This run uses the ASAP7 PDK with modified .lib files. The gates' delay, capacitance and power values were changed, so the results differ from those of the original ASAP7. The other PDK files (.lef, .gds, wire RC) are unchanged.

$ cat src/rtl/direction_deque.sv
// Circular-buffer deque of 2-bit maze-solver move directions: push at the back,
// pop from either end. Optional sticky ovf/udf flags are built when DEQUE_ERR_FLAGS_EN is defined.
module direction_deque #(
  parameter int DEPTH = 256,
  parameter int AW    = $clog2(DEPTH)
) (
  input  logic       Clk,
  input  logic       Rst,
  input  logic       our_reset,
  input  logic       push,
  input  logic       pop_back,
  input  logic       pop_front,
  input  logic [1:0] dir,
  output logic [1:0] stack_out,
  output logic [1:0] front_out,
  output logic       front_valid,
  output logic       is_deque_empty,
  output logic       is_deque_full,
  output logic       ovf,
  output logic       udf
);

  typedef enum logic [2:0] {
    OP_NONE,
    OP_CLEAR,
    OP_POP_BACK,
    OP_POP_FRONT,
    OP_PUSH
  } op_e;

  localparam logic [AW:0] FULL_COUNT = (AW+1)'(DEPTH);

  logic [1:0]    mem [DEPTH];
  logic [AW-1:0] head;
  logic [AW-1:0] tail;
  logic [AW-1:0] tail_dec;
  logic [AW:0]   count;
  op_e           op;

  assign is_deque_empty = (count == '0);
  assign is_deque_full  = (count == FULL_COUNT);
  assign tail_dec       = tail - AW'(1);

  // One operation per edge; lower-priority requests are dropped without a flag.
  always_comb begin
    op = OP_NONE;
    if (our_reset)      op = OP_CLEAR;
    else if (pop_back)  op = OP_POP_BACK;
    else if (pop_front) op = OP_POP_FRONT;
    else if (push)      op = OP_PUSH;
  end

  // NOTE: the storage array has no reset; entries are only read after being written.
  always_ff @(posedge Clk) begin
    if (op == OP_PUSH && !is_deque_full) mem[tail] <= dir;
  end

  always_ff @(posedge Clk or posedge Rst) begin
    if (Rst) begin
      head        <= '0;
      tail        <= '0;
      count       <= '0;
      stack_out   <= 2'b00;
      front_out   <= 2'b00;
      front_valid <= 1'b0;
    end else begin
      front_valid <= 1'b0;
      case (op)
        OP_CLEAR: begin
          head      <= '0;
          tail      <= '0;
          count     <= '0;
          stack_out <= 2'b00;
          front_out <= 2'b00;
        end
        OP_POP_BACK: if (!is_deque_empty) begin
          stack_out <= mem[tail_dec];
          tail      <= tail_dec;
          count     <= count - (AW+1)'(1);
        end
        OP_POP_FRONT: if (!is_deque_empty) begin
          front_out   <= mem[head];
          head        <= head + AW'(1);
          count       <= count - (AW+1)'(1);
          front_valid <= 1'b1;
        end
        OP_PUSH: if (!is_deque_full) begin
          tail  <= tail + AW'(1);
          count <= count + (AW+1)'(1);
        end
        default: ;
      endcase
    end
  end

`ifdef DEQUE_ERR_FLAGS_EN
  always_ff @(posedge Clk or posedge Rst) begin
    if (Rst) begin
      ovf <= 1'b0;
      udf <= 1'b0;
    end else if (op == OP_CLEAR) begin
      ovf <= 1'b0;
      udf <= 1'b0;
    end else begin
      if (op == OP_PUSH && is_deque_full) ovf <= 1'b1;
      if ((op == OP_POP_BACK || op == OP_POP_FRONT) && is_deque_empty) udf <= 1'b1;
    end
  end
`else
  assign ovf = 1'b0;
  assign udf = 1'b0;
`endif

endmodule

$ cat config.mk
export PLATFORM = asap7
export DESIGN_NAME = direction_deque
export DESIGN_NICKNAME = d
export VERILOG_FILES = /design/src/rtl/direction_deque.sv
export SDC_FILE = /design/constraint.sdc
export NUM_CORES = 1
export LEC_CHECK = 0
export ABC_CLOCK_PERIOD_IN_PS = 720
export BC_NLDM_LIB_FILES = /design/modified/asap7sc7p5t_AO_RVT_FF_nldm_211120.lib /design/modified/asap7sc7p5t_INVBUF_RVT_FF_nldm_220122.lib /design/modified/asap7sc7p5t_OA_RVT_FF_nldm_211120.lib /design/modified/asap7sc7p5t_SIMPLE_RVT_FF_nldm_211120.lib /design/modified/asap7sc7p5t_SEQ_RVT_FF_nldm_220123.lib
export BUFFER_PORTS_ARGS = -buffer_cell BUFx2_ASAP7_75t_R
export CORE_MARGIN = 3
export CORE_UTILIZATION = 30
export CORNER = BC
export DETAILED_ROUTE_END_ITERATION = 8
export PLACE_DENSITY_LB_ADDON = 0.15
export SLEW_MARGIN = 0
export SYNTH_ARGS = -nofsm -noshare
export SYNTH_HDL_FRONTEND = slang
export SYNTH_SLANG_ARGS = --single-unit
$ cat constraint.sdc
# times in ps, capacitances in fF
create_clock -name Clk -period 720 [get_ports Clk]
set_clock_uncertainty 5 [all_clocks]
set_input_delay 108 -clock Clk [delete_from_list [all_inputs] [get_ports Clk]]
set_output_delay 108 -clock Clk [all_outputs]
set_load 0.5 [all_outputs]
$ cat asap7_excerpts/config.mk
# Excerpt of asap7/config.mk
# The design's config.mk overrides what is set with ?=.
export DONT_USE_CELLS          = *x1p*_ASAP7* *xp*_ASAP7*
export DONT_USE_CELLS          += SDF* ICG*
export IO_PLACER_H             ?= M4
export IO_PLACER_V             ?= M5
export MIN_ROUTING_LAYER       ?= M2
export MIN_CLK_ROUTING_LAYER   ?= M4
export MAX_ROUTING_LAYER       ?= M7
$ cat asap7_excerpts/tech.lef
# Excerpt of asap7/lef/asap7_tech_1x_201209.lef
LAYER M1
  TYPE ROUTING ;
  DIRECTION VERTICAL ;
  PITCH 0.036 ;
  WIDTH 0.018 ;
END M1
LAYER M2
  TYPE ROUTING ;
  DIRECTION HORIZONTAL ;
  WIDTH 0.018 ;
  PITCH 0.045 0.036 ;
END M2
LAYER M3
  TYPE ROUTING ;
  DIRECTION VERTICAL ;
  PITCH 0.036 ;
  WIDTH 0.018 ;
END M3
LAYER M4
  TYPE ROUTING ;
  DIRECTION HORIZONTAL ;
  PITCH 0.048 ;
  WIDTH 0.024 ;
END M4
LAYER M5
  TYPE ROUTING ;
  DIRECTION VERTICAL ;
  PITCH 0.048 ;
  WIDTH 0.024 ;
END M5
LAYER M6
  TYPE ROUTING ;
  DIRECTION HORIZONTAL ;
  PITCH 0.064 ;
  WIDTH 0.032 ;
END M6
LAYER M7
  TYPE ROUTING ;
  DIRECTION VERTICAL ;
  PITCH 0.064 ;
  WIDTH 0.032 ;
  TYPE ROUTING ;
  DIRECTION VERTICAL ;
END M7
# Excerpt of asap7/lef/asap7sc7p5t_28_R_1x_220121a.lef
SITE asap7sc7p5t
  CLASS CORE ;
  SIZE 0.054 BY 0.270 ;
END asap7sc7p5t
$ cat asap7_excerpts/setRC.tcl
# Excerpt of asap7/setRC.tcl
# Resistance in kohm and capacitance in fF, per um of wire. Final timing uses extracted values instead.
set_layer_rc -layer M2 -resistance 4.62311E-02 -capacitance 1.84542E-01
set_layer_rc -layer M3 -resistance 3.63251E-02 -capacitance 1.53955E-01
set_layer_rc -layer M4 -resistance 2.03083E-02 -capacitance 1.89434E-01
set_layer_rc -layer M5 -resistance 1.93005E-02 -capacitance 1.71593E-01
set_layer_rc -layer M6 -resistance 1.18619E-02 -capacitance 1.76146E-01
set_layer_rc -layer M7 -resistance 1.25311E-02 -capacitance 1.47030E-01
set_wire_rc -signal -resistance 3.23151E-02 -capacitance 1.73323E-01
set_wire_rc -clock -resistance 5.13971E-02 -capacitance 1.44549E-01
$ cat asap7_excerpts/modified/cells.lib
/* Modified .lib (not the original ASAP7 values) */
/* Excerpt of the modified library that the flow read. It holds, for a selection of cell families,
   the type with the most total area after synthesis (run 1). It also covers part of the worst setup
   path after layout (run 1). Some of that path's arcs have their delay table, with only the index
   points near the path's slews and loads. Of an arc's conditions, only those that set its delay on
   the path are kept. The other tables are samples, cut to their first index points. All files have
   the units and conditions of the first. Everything else is left out. */
/* /design/modified/asap7sc7p5t_AO_RVT_FF_nldm_211120.lib (modified) */
library (asap7sc7p5t_AO_RVT_FF_nldm_211120) {
  delay_model : table_lookup;
  capacitive_load_unit (1,ff);
  leakage_power_unit : "1pW";
  time_unit : "1ps";
  voltage_unit : "1V";
  nom_voltage : 0.77;
  lu_table_template (delay_template_7x7_x1) {
    variable_1 : input_net_transition;
    variable_2 : total_output_net_capacitance;
  }
  cell (AO21x1_ASAP7_75t_R) {
    area : 0.08748;
    leakage_power () {
      value : 149.267;
    }
    pin (Y) {
      direction : output;
      function : "(A1 * A2) + (B)";
    }
    pin (A1) {
      direction : input;
      capacitance : 0.905212;
    }
    pin (A2) {
      direction : input;
      capacitance : 0.925893;
    }
    pin (B) {
      direction : input;
      capacitance : 0.926316;
    }
  }
  cell (AO221x1_ASAP7_75t_R) {
    area : 0.1458;
    pin (Y) {
      direction : output;
      function : "(A1 * A2) + (B1 * B2) + (C)";
      timing () {
        related_pin : "C";
        timing_sense : positive_unate;
        timing_type : combinational;
        when : "(A1 * !A2 * B1 * !B2)";
        cell_fall (delay_template_7x7_x1) {
          index_1 ("5, 10, 20");
          index_2 ("0.72, 1.44");
          values ( \
            "18.8806, 21.1898", \
            "19.8928, 22.2103", \
            "21.9295, 24.2404" \
          );
        }
      }
    }
    pin (A1) {
      direction : input;
      capacitance : 0.765621;
    }
    pin (A2) {
      direction : input;
      capacitance : 0.71571;
    }
    pin (B1) {
      direction : input;
      capacitance : 0.832835;
    }
    pin (B2) {
      direction : input;
      capacitance : 0.784876;
    }
    pin (C) {
      direction : input;
      capacitance : 0.780242;
    }
  }
  cell (AO22x1_ASAP7_75t_R) {
    area : 0.13122;
    pin (Y) {
      direction : output;
      function : "(A1 * A2) + (B1 * B2)";
      timing () {
        related_pin : "A2";
        timing_sense : positive_unate;
        timing_type : combinational;
        when : "(A1 * !B1 * B2)";
        cell_fall (delay_template_7x7_x1) {
          index_1 ("5, 10");
          index_2 ("1.44, 2.88");
          values ( \
            "17.9981, 21.5844", \
            "19.0125, 22.6264" \
          );
        }
      }
    }
    pin (A1) {
      direction : input;
      capacitance : 0.606077;
    }
    pin (A2) {
      direction : input;
      capacitance : 0.658596;
    }
    pin (B1) {
      direction : input;
      capacitance : 0.64165;
    }
    pin (B2) {
      direction : input;
      capacitance : 0.680548;
    }
  }
}
/* /design/modified/asap7sc7p5t_INVBUF_RVT_FF_nldm_220122.lib (modified) */
library (asap7sc7p5t_INVBUF_RVT_FF_nldm_211120) {
  lu_table_template (delay_template_7x7_x1) {
    variable_1 : input_net_transition;
    variable_2 : total_output_net_capacitance;
  }
  cell (BUFx2_ASAP7_75t_R) {
    area : 0.0729;
    leakage_power () {
      value : 160.041;
    }
    pin (Y) {
      direction : output;
      function : "A";
    }
    pin (A) {
      direction : input;
      capacitance : 0.750155;
    }
  }
  cell (BUFx6f_ASAP7_75t_R) {
    area : 0.1458;
    pin (Y) {
      direction : output;
      function : "A";
      timing () {
        related_pin : "A";
        timing_sense : positive_unate;
        timing_type : combinational;
        cell_fall (delay_template_7x7_x1) {
          index_1 ("80, 160, 320");
          index_2 ("23.04, 46.08, 92.16");
          values ( \
            "37.8528, 47.3745, 66.0159", \
            "47.3824, 56.9714, 75.4942", \
            "61.3305, 71.1642, 89.7594" \
          );
        }
      }
    }
    pin (A) {
      direction : input;
      capacitance : 1.73311;
    }
  }
  cell (INVx1_ASAP7_75t_R) {
    area : 0.04374;
    leakage_power () {
      value : 62.6231;
    }
    pin (Y) {
      direction : output;
      function : "!A";
      timing () {
        related_pin : "A";
        timing_sense : negative_unate;
        timing_type : combinational;
        cell_rise (delay_template_7x7_x1) {
          index_1 ("5, 10, 20");
          index_2 ("0.72, 1.44, 2.88");
          values ( \
            "7.20728, 9.94776, 15.314", \
            "9.2583, 12.2814, 17.6235", \
            "12.1609, 16.1764, 22.504" \
          );
        }
      }
    }
    pin (A) {
      direction : input;
      capacitance : 0.861482;
    }
  }
}
/* /design/modified/asap7sc7p5t_OA_RVT_FF_nldm_211120.lib (modified) */
library (asap7sc7p5t_OA_RVT_FF_nldm_211120) {
  lu_table_template (delay_template_7x7_x1) {
    variable_1 : input_net_transition;
    variable_2 : total_output_net_capacitance;
  }
  power_lut_template (power_template_7x7_x1) {
    variable_1 : input_transition_time;
    variable_2 : total_output_net_capacitance;
  }
  cell (OA211x2_ASAP7_75t_R) {
    area : 0.11664;
    pin (Y) {
      direction : output;
      function : "(A1 * B * C) + (A2 * B * C)";
      timing () {
        related_pin : "B";
        timing_sense : positive_unate;
        timing_type : combinational;
        when : "(A1 * A2 * C)";
        cell_fall (delay_template_7x7_x1) {
          index_1 ("5, 10, 20, 40, 80, 160, 320");
          index_2 ("1.44, 2.88");
          values ( \
            "35.0321, 38.9762", \
            "37.2017, 41.1412", \
            "41.4866, 45.4318", \
            "51.022, 54.9229", \
            "66.6958, 70.8979", \
            "89.4328, 94.1134", \
            "123.435, 128.704" \
          );
        }
      }
    }
    pin (A1) {
      direction : input;
      capacitance : 0.584459;
    }
    pin (A2) {
      direction : input;
      capacitance : 0.616053;
    }
    pin (B) {
      direction : input;
      capacitance : 0.471978;
    }
    pin (C) {
      direction : input;
      capacitance : 0.483042;
    }
  }
  cell (OA21x2_ASAP7_75t_R) {
    area : 0.10206;
    leakage_power () {
      value : 219.027;
    }
    pin (Y) {
      direction : output;
      function : "(A1 * B) + (A2 * B)";
      internal_power () {
        related_pin : "B";
        when : "(!A1 * A2)";
        rise_power (power_template_7x7_x1) {
          index_1 ("5, 10, 20");
          index_2 ("1.44, 2.88, 5.76");
          values ( \
            "0.227733, 0.238272, 0.250016", \
            "0.221545, 0.231384, 0.243753", \
            "0.216556, 0.223598, 0.227935" \
          );
        }
      }
    }
    pin (A1) {
      direction : input;
      capacitance : 0.667826;
    }
    pin (A2) {
      direction : input;
      capacitance : 0.700369;
    }
    pin (B) {
      direction : input;
      capacitance : 0.687227;
    }
  }
}
/* /design/modified/asap7sc7p5t_SIMPLE_RVT_FF_nldm_211120.lib (modified) */
library (asap7sc7p5t_SIMPLE_RVT_FF_nldm_250407) {
  lu_table_template (delay_template_7x7) {
    variable_1 : input_net_transition;
    variable_2 : total_output_net_capacitance;
  }
  power_lut_template (power_template_7x7) {
    variable_1 : input_transition_time;
    variable_2 : total_output_net_capacitance;
  }
  cell (AND2x2_ASAP7_75t_R) {
    area : 0.08748;
    cell_leakage_power : 220.249;
    leakage_power () {
      value : 220.249;
    }
    pin (Y) {
      direction : output;
      function : "(A * B)";
    }
    pin (A) {
      direction : input;
      capacitance : 0.831325;
    }
    pin (B) {
      direction : input;
      capacitance : 0.848206;
    }
  }
  cell (AND4x1_ASAP7_75t_R) {
    area : 0.10206;
    pin (Y) {
      direction : output;
      function : "(A * B * C * D)";
      timing () {
        related_pin : "A";
        timing_sense : positive_unate;
        timing_type : combinational;
        cell_fall (delay_template_7x7) {
          index_1 ("40, 80");
          index_2 ("0.72, 1.44, 2.88");
          values ( \
            "16.5361, 18.4475, 21.8258", \
            "20.4925, 22.5492, 26.0274" \
          );
        }
      }
    }
    pin (A) {
      direction : input;
      capacitance : 0.966657;
    }
    pin (B) {
      direction : input;
      capacitance : 0.902373;
    }
    pin (C) {
      direction : input;
      capacitance : 0.899803;
    }
    pin (D) {
      direction : input;
      capacitance : 0.926182;
    }
  }
  cell (FAx1_ASAP7_75t_R) {
    area : 0.20412;
    cell_leakage_power : 261.774;
    leakage_power () {
      value : 261.774;
    }
    pin (CON) {
      direction : output;
      function : "(!A * !B) + (!A * !CI) + (!B * !CI)";
      timing () {
        related_pin : "A";
        timing_sense : negative_unate;
        timing_type : combinational;
        cell_rise (delay_template_7x7) {
          index_1 ("5, 10");
          index_2 ("0.72, 1.44, 2.88");
          values ( \
            "21.9119, 27.8086, 39.4722", \
            "24.0246, 29.9411, 41.6394" \
          );
        }
      }
    }
    pin (SN) {
      direction : output;
      function : "(A * B * !CI) + (A * !B * CI) + (!A * B * CI) + (!A * !B * !CI)";
    }
    pin (A) {
      direction : input;
      capacitance : 2.77886;
    }
    pin (B) {
      direction : input;
      capacitance : 3.04909;
    }
    pin (CI) {
      direction : input;
      capacitance : 2.24575;
    }
  }
  cell (NAND2x1_ASAP7_75t_R) {
    area : 0.08748;
    cell_leakage_power : 212.496;
    leakage_power () {
      value : 212.496;
    }
    pin (Y) {
      direction : output;
      function : "(!A) + (!B)";
      timing () {
        related_pin : "A";
        timing_sense : negative_unate;
        timing_type : combinational;
        cell_rise (delay_template_7x7) {
          index_1 ("5, 10, 20");
          index_2 ("0.72, 1.44, 2.88");
          values ( \
            "8.22024, 10.3426, 14.4683", \
            "9.95762, 12.0927, 16.2464", \
            "13.032, 15.5724, 19.8898" \
          );
        }
      }
      internal_power () {
        related_pin : "B";
        rise_power (power_template_7x7) {
          index_1 ("5, 10, 20");
          index_2 ("0.72, 1.44, 2.88");
          values ( \
            "0.189064, 0.206708, 0.222852", \
            "0.172438, 0.187746, 0.205551", \
            "0.16656, 0.175718, 0.188003" \
          );
        }
      }
    }
    pin (A) {
      direction : input;
      capacitance : 1.03582;
    }
    pin (B) {
      direction : input;
      capacitance : 1.03733;
    }
  }
  cell (NOR2x1_ASAP7_75t_R) {
    area : 0.08748;
    cell_leakage_power : 134.408;
    leakage_power () {
      value : 134.408;
    }
    pin (Y) {
      direction : output;
      function : "(!A * !B)";
      timing () {
        related_pin : "A";
        timing_sense : negative_unate;
        timing_type : combinational;
        cell_rise (delay_template_7x7) {
          index_1 ("5, 10, 20");
          index_2 ("0.72, 1.44, 2.88");
          values ( \
            "10.0221, 12.8124, 18.2699", \
            "11.8222, 14.7016, 20.1864", \
            "14.1415, 17.5745, 23.6689" \
          );
        }
      }
    }
    pin (A) {
      direction : input;
      capacitance : 1.56879;
    }
    pin (B) {
      direction : input;
      capacitance : 1.59003;
    }
  }
  cell (OR2x2_ASAP7_75t_R) {
    area : 0.08748;
    cell_leakage_power : 156.995;
    leakage_power () {
      value : 156.995;
    }
    pin (Y) {
      direction : output;
      function : "(A) + (B)";
    }
    pin (A) {
      direction : input;
      capacitance : 0.545413;
    }
    pin (B) {
      direction : input;
      capacitance : 0.54344;
    }
  }
  cell (OR3x1_ASAP7_75t_R) {
    area : 0.08748;
    pin (Y) {
      direction : output;
      function : "(A) + (B) + (C)";
      timing () {
        related_pin : "C";
        timing_sense : positive_unate;
        timing_type : combinational;
        cell_fall (delay_template_7x7) {
          index_1 ("20, 40");
          index_2 ("0.72, 1.44");
          values ( \
            "36.4064, 40.5699", \
            "40.5647, 44.8656" \
          );
        }
      }
    }
    pin (A) {
      direction : input;
      capacitance : 0.62101;
    }
    pin (B) {
      direction : input;
      capacitance : 0.582528;
    }
    pin (C) {
      direction : input;
      capacitance : 0.613955;
    }
  }
  cell (TIEHIx1_ASAP7_75t_R) {
    area : 0.04374;
    cell_leakage_power : 1.44429;
    leakage_power () {
      value : 1.44429;
    }
    pin (H) {
      direction : output;
      function : "1";
    }
  }
  cell (XNOR2x2_ASAP7_75t_R) {
    area : 0.16038;
    cell_leakage_power : 438.397;
    leakage_power () {
      value : 438.397;
    }
    pin (Y) {
      direction : output;
      function : "(A * B) + (!A * !B)";
      timing () {
        related_pin : "A";
        timing_sense : non_unate;
        timing_type : combinational;
        cell_rise (delay_template_7x7) {
          index_1 ("5, 10");
          index_2 ("1.44, 2.88");
          values ( \
            "22.1868, 24.6129", \
            "23.423, 25.8549" \
          );
        }
      }
    }
    pin (A) {
      direction : input;
      capacitance : 1.47185;
    }
    pin (B) {
      direction : input;
      capacitance : 1.3795;
    }
  }
}
/* /design/modified/asap7sc7p5t_SEQ_RVT_FF_nldm_220123.lib (modified) */
library (asap7sc7p5t_SEQ_RVT_FF_nldm_220123) {
  lu_table_template (delay_template_7x7) {
    variable_1 : input_net_transition;
    variable_2 : total_output_net_capacitance;
  }
  power_lut_template (passive_power_template_7x1) {
    variable_1 : input_transition_time;
  }
  cell (DFFASRHQNx1_ASAP7_75t_R) {
    area : 0.37908;
    pin (QN) {
      direction : output;
      function : "IQN";
      timing () {
        related_pin : "CLK";
        timing_sense : non_unate;
        timing_type : rising_edge;
        cell_fall (delay_template_7x7) {
          index_1 ("5, 10, 20");
          index_2 ("5.76, 11.52");
          values ( \
            "81.2015, 103.573", \
            "83.4119, 105.783", \
            "87.4512, 109.818" \
          );
        }
      }
    }
    pin (CLK) {
      direction : input;
      capacitance : 0.503152;
    }
    pin (D) {
      direction : input;
      capacitance : 0.623429;
    }
    pin (RESETN) {
      direction : input;
      capacitance : 0.802909;
    }
    pin (SETN) {
      direction : input;
      capacitance : 1.16446;
    }
    ff (IQN,IQNN) {
      clear : "!SETN";
      clocked_on : "CLK";
      next_state : "!D";
      preset : "!RESETN";
    }
  }
  cell (DFFHQNx1_ASAP7_75t_R) {
    area : 0.2916;
    leakage_power () {
      value : 245.638;
    }
    pin (QN) {
      direction : output;
      function : "IQN";
    }
    pin (CLK) {
      direction : input;
      capacitance : 0.52201;
      internal_power () {
        when : "(!D * !QN)";
        fall_power (passive_power_template_7x1) {
          index_1 ("5, 10, 20");
          values ( \
            "0.525555, 0.521313, 0.517537" \
          );
        }
      }
    }
    pin (D) {
      direction : input;
      capacitance : 0.62135;
    }
    ff (IQN,IQNN) {
      clocked_on : "CLK";
      next_state : "!D";
    }
  }
}
The following results are with the modified .lib, not the original.
## Use of the excerpt's cells after synthesis (run 1)

Cells by type:

| library cell | count | area of all instances (µm²) |
|---|---|---|
| DFFHQNx1 | 512 | 149.299 |
| NAND2x1 | 920 | 80.482 |
| OA21x2 | 530 | 54.092 |
| OA211x2 | 369 | 43.040 |
| OR2x2 | 246 | 21.520 |
| BUFx2 | 287 | 20.922 |
| OR3x1 | 159 | 13.909 |
| AND2x2 | 155 | 13.559 |
| INVx1 | 302 | 13.209 |
| AO21x1 | 150 | 13.122 |
| DFFASRHQNx1 | 30 | 11.372 |
| AO221x1 | 58 | 8.456 |
| NOR2x1 | 57 | 4.986 |
| XNOR2x2 | 15 | 2.406 |
| AND4x1 | 8 | 0.816 |
| AO22x1 | 6 | 0.787 |
| BUFx6f | 5 | 0.729 |
| FAx1 | 1 | 0.204 |
| TIEHIx1 | 1 | 0.044 |
| other types (26) | 282 | 30.866 |
| all cells | 4,093 | 483.823 |

## Slew, load and delay along the final worst setup path (run 1)

Loads are pin plus wire capacitance. Wire resistance can move a delay away from a plain table lookup.

| start of the path | value |
|---|---|
| path type | reg-to-reg |
| clock arrival at the launching flip-flop | 90.0 ps |

Arcs:

| library cell | timing arc | transitions | wire delay to the input (ps) | input transition (ps) | fanout | output load (fF) | cell delay (ps) | arrival at the output (ps) |
|---|---|---|---|---|---|---|---|---|
| DFFASRHQNx1 | CLK -> QN | rise -> fall | 0.0 | 16.0 | 5 | 9.17 | 98.3 | 188.3 |
| BUFx6f | A -> Y | fall -> fall | 1.5 | 86.1 | 69 | 71.48 | 35.0 | 224.8 |
| OA211x2 | B -> Y | fall -> fall | 74.7 | 237.9 | 1 | 0.79 | 103.7 | 403.2 |
| OR3x1 | C -> Y | fall -> fall | 0.1 | 21.7 | 1 | 1.03 | 38.5 | 441.8 |
| OA211x2 | B -> Y | fall -> fall | 0.2 | 19.2 | 1 | 0.92 | 39.7 | 481.7 |
| OR4x1 | C -> Y | fall -> fall | 0.1 | 15.8 | 1 | 4.87 | 64.2 | 545.9 |
| AND4x1 | A -> Y | fall -> fall | 2.1 | 54.7 | 1 | 1.22 | 19.3 | 567.3 |
| AO22x1 | A2 -> Y | fall -> fall | 0.2 | 9.0 | 1 | 2.61 | 21.5 | 589.0 |
| AO221x1 | C -> Y | fall -> fall | 0.7 | 16.2 | 1 | 0.80 | 21.4 | 611.0 |

| at the end point | value |
|---|---|
| arrival time | 611.1 ps |
| data required time | 798.6 ps |
| setup slack | 187.5 ps |

The following results are with the modified .lib, not the original.
==> results.toml, run 1 <==
[clocking]
cts_hold_buf = 0
cts_resized = 0
cts_tree = "built"
h-tree-depth = 1
clock_latency_ps = 95
clockBufferDepth = 3
cts_buffers = 28
clock_sinks = 542
path_clk_slew_ps = 17
clock-root-buffer = "BUFx8"
postCtsSetupRepairBufs = 0

[drt]
wl_per_cell_microns = 3.76
wl_mm = 16.2
ant_nets = 0
drc = 0
post_drt_via_cell_ratio = 8.76
drt-initial-drc-count = 846
num_vias = 37600
first_pass_iters = 5

[finish]
fin_util = 0.308
n_antenna_cell = 0
final_nets = 3915
final_cell_count_no_fill = 4294
area_growth_pct = 1.32
nFillCells = 7509
final_common_cell = "NAND2x1"
mostFrequentLayoutCells = "NAND2x1, OA21x2, DFFHQNx1"
drive_above_1_share = 0.382

[logic_synthesis]
avgSynthCellArea_sq_um = 0.118
synthArstFlopShare = 0.0554
syn-cell-area_sq_um = 484
synth-main-ff-cell = "DFFHQNx1"
yosys_warnings = 1
postSynthCellCount = 4093
ys_seq_elements = 542
yosysSeqAreaShare = 0.332
synthDistinctLibCells = 45

[timing]
maxSlewViolCount = 0
fin_crit_ps = 532
hold_ws_ps = 27.4
relSlewSlack = 0.142
setup_viol_count_final = 0
finalCritPeriodShare = 0.740
fin_ws_ps = 188
tns_ps = 0
fmax_ghz = 1.88
hold_viol = 0
grt_setup_unrepaired = "no"
worstMarginPinSlew_ps = 275

[floorplanning]
die_h_microns = 46.2
row_count = 147
coreArea_sq_um = 1590
dieArea_sq_um = 2130
ios = 17
die-width_microns = 46.2
initial_core_util = 0.304

[global_route]
grt_pass1_wl_mm = 22.0
grtUsageTotal = 0.0866
gr-total-overflow = 0
first_global_vias = 31200
grt_max_degree = 107

[pwr]
p_int_mw = 1.74
p_comb_frac = 0.479
pwr-share-seq = 0.286
irDropWorstVdd_v = 0.00366
pwr-share-clk = 0.234
p_leak_nw = 719
switching_share = 0.473
p_sw_mw = 1.56
p_per_area_nw_per_um2 = 6740

[min_path]
hold_class = "in2async"

[setup_path]
required_ps = 799
critPathMaxStageDelay_ps = 104
startpoint_type = "register"
critPathKind = "reg2reg"
crit_arrival_ps = 611
path_cells = "BUFx6f, OA211x2, OR3x1, OA211x2, OR4x1, AND4x1, AO22x1, AO221x1"
crit_slowest_cell = "OA211x2"
critPathLaunch = "head[1]"
worstReg2RegStart = "head[1]"
crit_top_cell = "OA211x2"
crit_path_end_kind = "register"
critPathMaxFanout = 69

[status]
status = "finished, final reports clean"

[place]
port_buffers = 14
dp_cells = 4244
dp_hpwl_mm = 9.67
pre_cts_ws_ps = 152
routabilityCongestion = 0.584

[flow_run]
max-cap-violations = 0
through the flow:
stage	total power, mW	area (sq um)
2_1_floorplan	2.22	485
3_3_place_gp	2.54	479
3_5_place_dp	2.53	479
4_1_cts	3.29	490
5_1_grt	3.37	490
6_report	3.30	490
final timing paths:
path	to	slack, ps	depth (start not counted)
worst min register to register	mem[192][0]	48	1
worst max-delay path	front_out[0]	188	8
worst min-delay path	count[8]	27	3
min in group Clk	mem[192][0]	48	1
max in group asynchronous	stack_out[0]	645	3
worst max register to register	front_out[0]	188	8
power groups by stage:
stage / registers (mW) / logic, mW / clock network [mW]
floorplan: 0.950 / 1.27 / 0
global placement: 0.977 / 1.56 / 0
detailed placement: 0.976 / 1.56 / 0
CTS: 0.947 / 1.56 / 0.784
global route: 0.949 / 1.61 / 0.812
finish: 0.945 / 1.58 / 0.775
final cells by class:
type / count / area [sq um] / share of cell area
flip-flops and latches: 542 / 161 / 0.328
well taps: 368 / 10.7 / 0.0219
tie cells: 32 / 1.40 / 0.00286
repair buffers: 71 / 6.68 / 0.0136
clock buffers: 40 / 10.7 / 0.0219
clock inverters: 10 / 0.758 / 0.00155
inverters: 304 / 13.4 / 0.0274
multi-input cells: 2927 / 286 / 0.583
logic make-up after synthesis:
kind of cell / after synthesis / synth area share
xor gates and xnor gates: 15 / 0.00497
other: 2 / 0.000181
DFF: 542 / 0.332
and+or+nand+nor: 1699 / 0.310
AOI/OAI and AO/OA: 1212 / 0.275
buffers and inverters: 622 / 0.0771
adders and majority gates: 1 / 0.000422
per-layer routing:
layer  vias to the layer above  global-route usage  wire length [microns]
M3                        1906               0.177                   7740
M5                           2             0.00825                    214
M7                           -                   0                      0
M1                       13600                   -                      -
M6                           0                   0                      0
M2                       22000               0.214                   7030
M4                         112              0.0178                   1170
registers in the layout, indices dropped and copies added (netlist names):
register / flops
front_out: 2
stack_out: 2
front_valid: 1
head: 8
count: 9
mem: 512
tail: 8
Yosys cell counts, types with 30 or more instances:
| library cell | instances | share of area |
|---|---|---|
| NOR2x1 | 57 | 0.010 |
| DFFHQNx1 | 512 | 0.31 |
| OR2x2 | 246 | 0.044 |
| OR4x1 | 35 | 0.0074 |
| INVx1 | 302 | 0.027 |
| AO21x1 | 150 | 0.027 |
| AND3x1 | 100 | 0.018 |
| DFFASRHQNx1 | 30 | 0.024 |
| OA33x2 | 32 | 0.0096 |
| AND2x2 | 155 | 0.028 |
| BUFx2 | 287 | 0.043 |
| OA21x2 | 530 | 0.11 |
| NAND2x1 | 920 | 0.17 |
| OR3x1 | 159 | 0.029 |
| AO221x1 | 58 | 0.017 |
| OA211x2 | 369 | 0.089 |
critical path: cells and delay by family, from the launching register on:
| kind | cells | cell delay, ps |
|---|---|---|
| AOI/OAI and AO/OA | 4 | 186 |
| buffers and inverters | 1 | 35 |
| DFF | 1 | 98 |
| and+or+nand+nor | 3 | 122 |
(Power assumes the default switching activity.)
==> run 2: changes to the inputs <==
--- a/config.mk
+++ b/config.mk
@@ -5,7 +5,7 @@
 export SDC_FILE = /design/constraint.sdc
 export NUM_CORES = 1
 export LEC_CHECK = 0
-export ABC_CLOCK_PERIOD_IN_PS = 720
+export ABC_CLOCK_PERIOD_IN_PS = 500
 export BC_NLDM_LIB_FILES = /design/modified/asap7sc7p5t_AO_RVT_FF_nldm_211120.lib /design/modified/asap7sc7p5t_INVBUF_RVT_FF_nldm_220122.lib /design/modified/asap7sc7p5t_OA_RVT_FF_nldm_211120.lib /design/modified/asap7sc7p5t_SIMPLE_RVT_FF_nldm_211120.lib /design/modified/asap7sc7p5t_SEQ_RVT_FF_nldm_220123.lib
 export BUFFER_PORTS_ARGS = -buffer_cell BUFx2_ASAP7_75t_R
 export CORE_MARGIN = 3
==> constraint.sdc (replaced) <==
# times in ps, capacitances in fF
create_clock -name Clk -period 500 [get_ports Clk]
set_clock_uncertainty 5 [all_clocks]
set_input_delay 75 -clock Clk [delete_from_list [all_inputs] [get_ports Clk]]
set_output_delay 75 -clock Clk [all_outputs]
set_load 0.5 [all_outputs]
The following results are with the modified .lib, not the original.
==> results.toml, run 2 (synthesis results as in run 1) <==
[timing]
tns_ps = 0
grt_setup_unrepaired = "no"
fmax_ghz = 2.08
relSlewSlack = 0.264
worstMarginPinSlew_ps = 235
setup_viol_count_final = 0
maxSlewViolCount = 0
fin_crit_ps = 481
finalCritPeriodShare = 0.961
hold_viol = 0
fin_ws_ps = 19.4

[clocking]
clock_sinks = 542
cts_tree = "built"
cts_buffers = 27
clock_latency_ps = 92
h-tree-depth = 1
path_clk_slew_ps = 17
clock-root-buffer = "BUFx8"
clockBufferDepth = 3

[setup_path]
path_cells = "BUFx6f, BUFx6f, OA211x2, OR3x1, AO33x2, OR4x1, AND3x1, AND4x1, AO221x1"
crit_path_end_kind = "register"
critPathMaxFanout = 67
critPathMaxStageDelay_ps = 98
required_ps = 573
crit_slowest_cell = "OA211x2"
crit_arrival_ps = 553
worstReg2RegStart = "head[1]"
crit_top_cell = "BUFx6f"
startpoint_type = "register"
critPathKind = "reg2reg"
critPathLaunch = "head[1]"

[global_route]
grtUsageTotal = 0.0869
grt_max_degree = 84
grt_pass1_wl_mm = 22.1
first_global_vias = 31100
gr-total-overflow = 0

[place]
pre_cts_ws_ps = 54.8
port_buffers = 14
dp_hpwl_mm = 10.5
routabilityCongestion = 0.595
placed_cell_area_sq_um = 487

[finish]
top_regs = "mem x512, count x9"
final_common_cell = "NAND2x1"
nFillCells = 7534
largest_reg_flops = 512
final_nets = 3993
area_growth_pct = 3.02
final_area_sq_um = 498
mostFrequentLayoutCells = "NAND2x1, OA21x2, DFFHQNx1"
n_antenna_cell = 0
largest-register = "mem"
drive_above_1_share = 0.394

[floorplanning]
dieArea_sq_um = 2130
die-width_microns = 46.2
initial_core_util = 0.304
ios = 17
die_h_microns = 46.2
coreArea_sq_um = 1590
row_count = 147

[pwr]
p_leak_nw = 740
irDropWorstVdd_v = 0.00453
p_per_area_nw_per_um2 = 9530

[drt]
drc = 0
first_pass_iters = 5
ant_nets = 0
wl_per_cell_microns = 3.70
num_vias = 37800
wl_mm = 16.2
drt-initial-drc-count = 1079
post_drt_via_cell_ratio = 8.65

[flow_run]
max-cap-violations = 0

[min_path]
hold_class = "in2async"

[status]
status = "finished, final reports clean"
[run 2: cell count changes in the layout (fill, tap and decap cells not counted), sizes merged]
cell,before,now
INV,314,317
BUF,111,186
[run 2: worst max-delay path: cells and delay by family, from the launching register on]
kind / cells / cell delay, ps
DFF: 1 / 79
AOI/OAI and AO/OA: 3 / 147
buffers and inverters: 2 / 43
and+or+nand+nor: 4 / 130
[run 2: final cells by class]
cell class,count,area [sq um],area share
Multi-Input combinational cell,2927,286,0.573
Sequential cell,542,161,0.322
Timing Repair Buffer,150,15.3,0.0306
Inverter,304,13.4,0.0270
Tap cell,368,10.7,0.0215
Clock buffer,36,10.1,0.0204
Tie cell,32,1.40,0.00281
Clock inverter,13,0.977,0.00196
[run 2: power by group]
group	leakage (nW)	internal, mW	switching [mW]	total (mW)
clock network	19.9	0.437	0.659	1.10
logic	610	0.842	1.47	2.32
registers	110	1.24	0.0998	1.34
[run 2: routing by layer]
| metal | up-vias | wire length [microns] | GRT usage |
|---|---|---|---|
| M1 | 13700 | - | - |
| M2 | 22000 | 7010 | 0.216 |
| M3 | 1956 | 7740 | 0.177 |
| M4 | 118 | 1230 | 0.0175 |
| M5 | 2 | 191 | 0.00871 |
| M6 | 0 | 6 | 0 |
| M7 | - | 0 | 0 |
[run 2: through the flow]
stage | utilization | cells | power, mW | hold slack [ps]
2_1_floorplan | - | 4123 | 3.20 | 45.5
3_3_place_gp | 0.306 | 4320 | 3.67 | 46.7
3_5_place_dp | 0.306 | 4320 | 3.67 | 46.9
4_1_cts | 0.313 | 4371 | 4.74 | 1.49
5_1_grt | 0.313 | 4372 | 4.86 | 9.75
6_report | 0.313 | 4372 | 4.75 | 11.9
[run 2: repair_timing]
item	4_1_cts	5_1_grt
gates resized for setup	0	0
endpoints found under the hold margin	30	0
hold buffers	2	0
setup buffers	0	0
[run 2: worst paths after layout]
check | to | slack, ps | depth (start not counted)
worst max-delay path | front_out[0] | 19 | 9
worst min-delay path | front_valid | 12 | 5
worst max register to register | front_out[0] | 19 | 9
worst min register to register | mem[192][0] | 47 | 1
max in group asynchronous | head[1] | 425 | 5
min in group Clk | mem[125][1] | 15 | 2
==> run 3: changes to the inputs <==
--- a/config.mk
+++ b/config.mk
@@ -9,7 +9,7 @@
 export BC_NLDM_LIB_FILES = /design/modified/asap7sc7p5t_AO_RVT_FF_nldm_211120.lib /design/modified/asap7sc7p5t_INVBUF_RVT_FF_nldm_220122.lib /design/modified/asap7sc7p5t_OA_RVT_FF_nldm_211120.lib /design/modified/asap7sc7p5t_SIMPLE_RVT_FF_nldm_211120.lib /design/modified/asap7sc7p5t_SEQ_RVT_FF_nldm_220123.lib
 export BUFFER_PORTS_ARGS = -buffer_cell BUFx2_ASAP7_75t_R
 export CORE_MARGIN = 3
-export CORE_UTILIZATION = 30
+export CORE_UTILIZATION = 40
 export CORNER = BC
 export DETAILED_ROUTE_END_ITERATION = 8
 export PLACE_DENSITY_LB_ADDON = 0.15
The following results are with the modified .lib, not the original.
==> results.toml, run 3 (synthesis results as in run 1) <==
[place]
port_buffers = 14
pre_cts_ws_ps = 19.8
routabilityCongestion = 0.595
placed_cell_area_sq_um = 483
dp_hpwl_mm = 9.58

[setup_path]
crit_buf_inv = 2
crit_slowest_cell = "OA211x2"
worstReg2RegEnd = "stack_out[0]"
startpoint_type = "register"
path_cells = "BUFx6f, BUFx6f, OA211x2, OR3x1, AO33x2, OR3x1, AND3x1, OR4x1"
required_ps = 574
critPathMaxStageDelay_ps = 89
crit_path_end_kind = "register"
reg2reg_depth = 8
worstReg2RegStart = "tail[1]"
crit_arrival_ps = 581
critPathTopFamily = "simple AND/OR/NAND/NOR gates"
ff2ff_setup_slack_ps = -7
critPathKind = "reg2reg"
critPathMaxFanout = 90

[clocking]
cts_tree = "built"
clock_sinks = 542
clockBufferDepth = 3
clock-root-buffer = "BUFx8"
cts_buffers = 26
path_clk_slew_ps = 29
h-tree-depth = 1
clock_latency_ps = 93

[pwr]
p_leak_nw = 735
p_total_mw = 4.70
irDropWorstVdd_v = 0.00597
p_per_area_nw_per_um2 = 9500

[global_route]
first_global_vias = 31100
grt_max_degree = 100
grtUsageTotal = 0.104
gr-total-overflow = 0
grt_pass1_wl_mm = 21.1

[drt]
wl_per_cell_microns = 3.54
drc = 0
ant_nets = 0
wl_mm = 15.2
drt-initial-drc-count = 1068
num_vias = 37700
post_drt_via_cell_ratio = 8.75
first_pass_iters = 5

[finish]
drive_above_1_share = 0.392
nFillCells = 6060
final_area_sq_um = 495
top_regs = "mem x512, count x9"
final_nets = 3976
n_antenna_cell = 0
largest-register = "mem"
mostFrequentLayoutCells = "NAND2x1, OA21x2, DFFHQNx1"
area_growth_pct = 2.28
final_common_cell = "NAND2x1"
largest_reg_flops = 512

[timing]
fin_crit_ps = 507
relSlewSlack = 0.0950
setup_viol_count_final = 1
grt_setup_unrepaired = "no"
worstMarginPinSlew_ps = 290
tns_ps = -6.56
fin_ws_ps = -6.56
fmax_ghz = 1.97
hold_viol = 0
finalCritPeriodShare = 1.01
maxSlewViolCount = 0
hold_ws_ps = 13.9

[floorplanning]
die-width_microns = 40.8
initial_core_util = 0.406
dieArea_sq_um = 1660
row_count = 127
ios = 17
coreArea_sq_um = 1190
die_h_microns = 40.8

[flow_run]
max-cap-violations = 0

[status]
status = "finished, violations left"
violations = "negative setup slack"

[min_path]
hold_class = "in2async"
==> run 3: changes by cell type in the layout (fill, tap and decap cells not counted), sizes merged <==
cell / before / now
BUF: 186 / 172
INV: 317 / 314
==> run 3: timing repair <==
| action | in CTS | in global routing |
|---|---|---|
| endpoints found under the hold margin | 23 | 0 |
| setup endpoints to repair | 0 | 2 |
| hold buffers | 2 | 0 |
| setup buffers | 0 | 1 |
| gates resized for setup | 0 | 3 |
==> run 3: layer usage <==
metal	wire length (microns)	vias up	GRT usage	part of all wire
M5	319	2	0.0154	0.021
M3	7350	2448	0.214	0.48
M1	-	13700	-	-
M4	1520	166	0.0243	0.10
M6	0	2	0	0
M2	6030	21400	0.250	0.40
M7	3	-	0	0.00020
==> run 3: area by class of cell <==
cell class                 count  area, sq um  share of cell area
inverter                     304         13.5              0.0272
clock inverter                10        0.787             0.00159
tap                          318         9.27              0.0187
multi-input combinational   2927          286               0.578
timing repair buffer         134         13.1              0.0265
tie                           32         1.40             0.00283
sequential                   542          161               0.325
clock buffer                  38         10.3              0.0208
==> run 3: report_power, final <==
part | internal, mW | switching (mW)
Clock | 0.439 | 0.649
Sequential | 1.24 | 0.101
Combinational | 0.835 | 1.44
Total | 2.51 | 2.19
==> run 3: worst register-to-register path: cells and delay by family, from the launching register on <==
family,cells,stage delay (ps)
AND/OR/NAND/NOR,4,154
AO/OA/AOI/OAI,2,210
buffers and inverters,2,55
flip-flops,1,73
==> run 3: worst max path at each step <==
stage / from / to / slack, ps / depth (start not counted)
after floorplan: our_reset / count[8] / 87 / 10
after global placement: head[0] / front_out[1] / 21 / 10
after detailed placement: head[0] / front_out[1] / 20 / 10
after CTS: head[0] / front_out[1] / 18 / 10
after global routing: head[0] / front_out[1] / 2 / 10
final: tail[1] / stack_out[0] / -7 / 8
==> run 3: stage by stage <==
step | cells | utilization
2_1_floorplan | 4123 | -
3_3_place_gp | 4254 | 0.406
3_5_place_dp | 4254 | 0.406
4_1_cts | 4304 | 0.415
5_1_grt | 4305 | 0.416
6_report | 4305 | 0.416
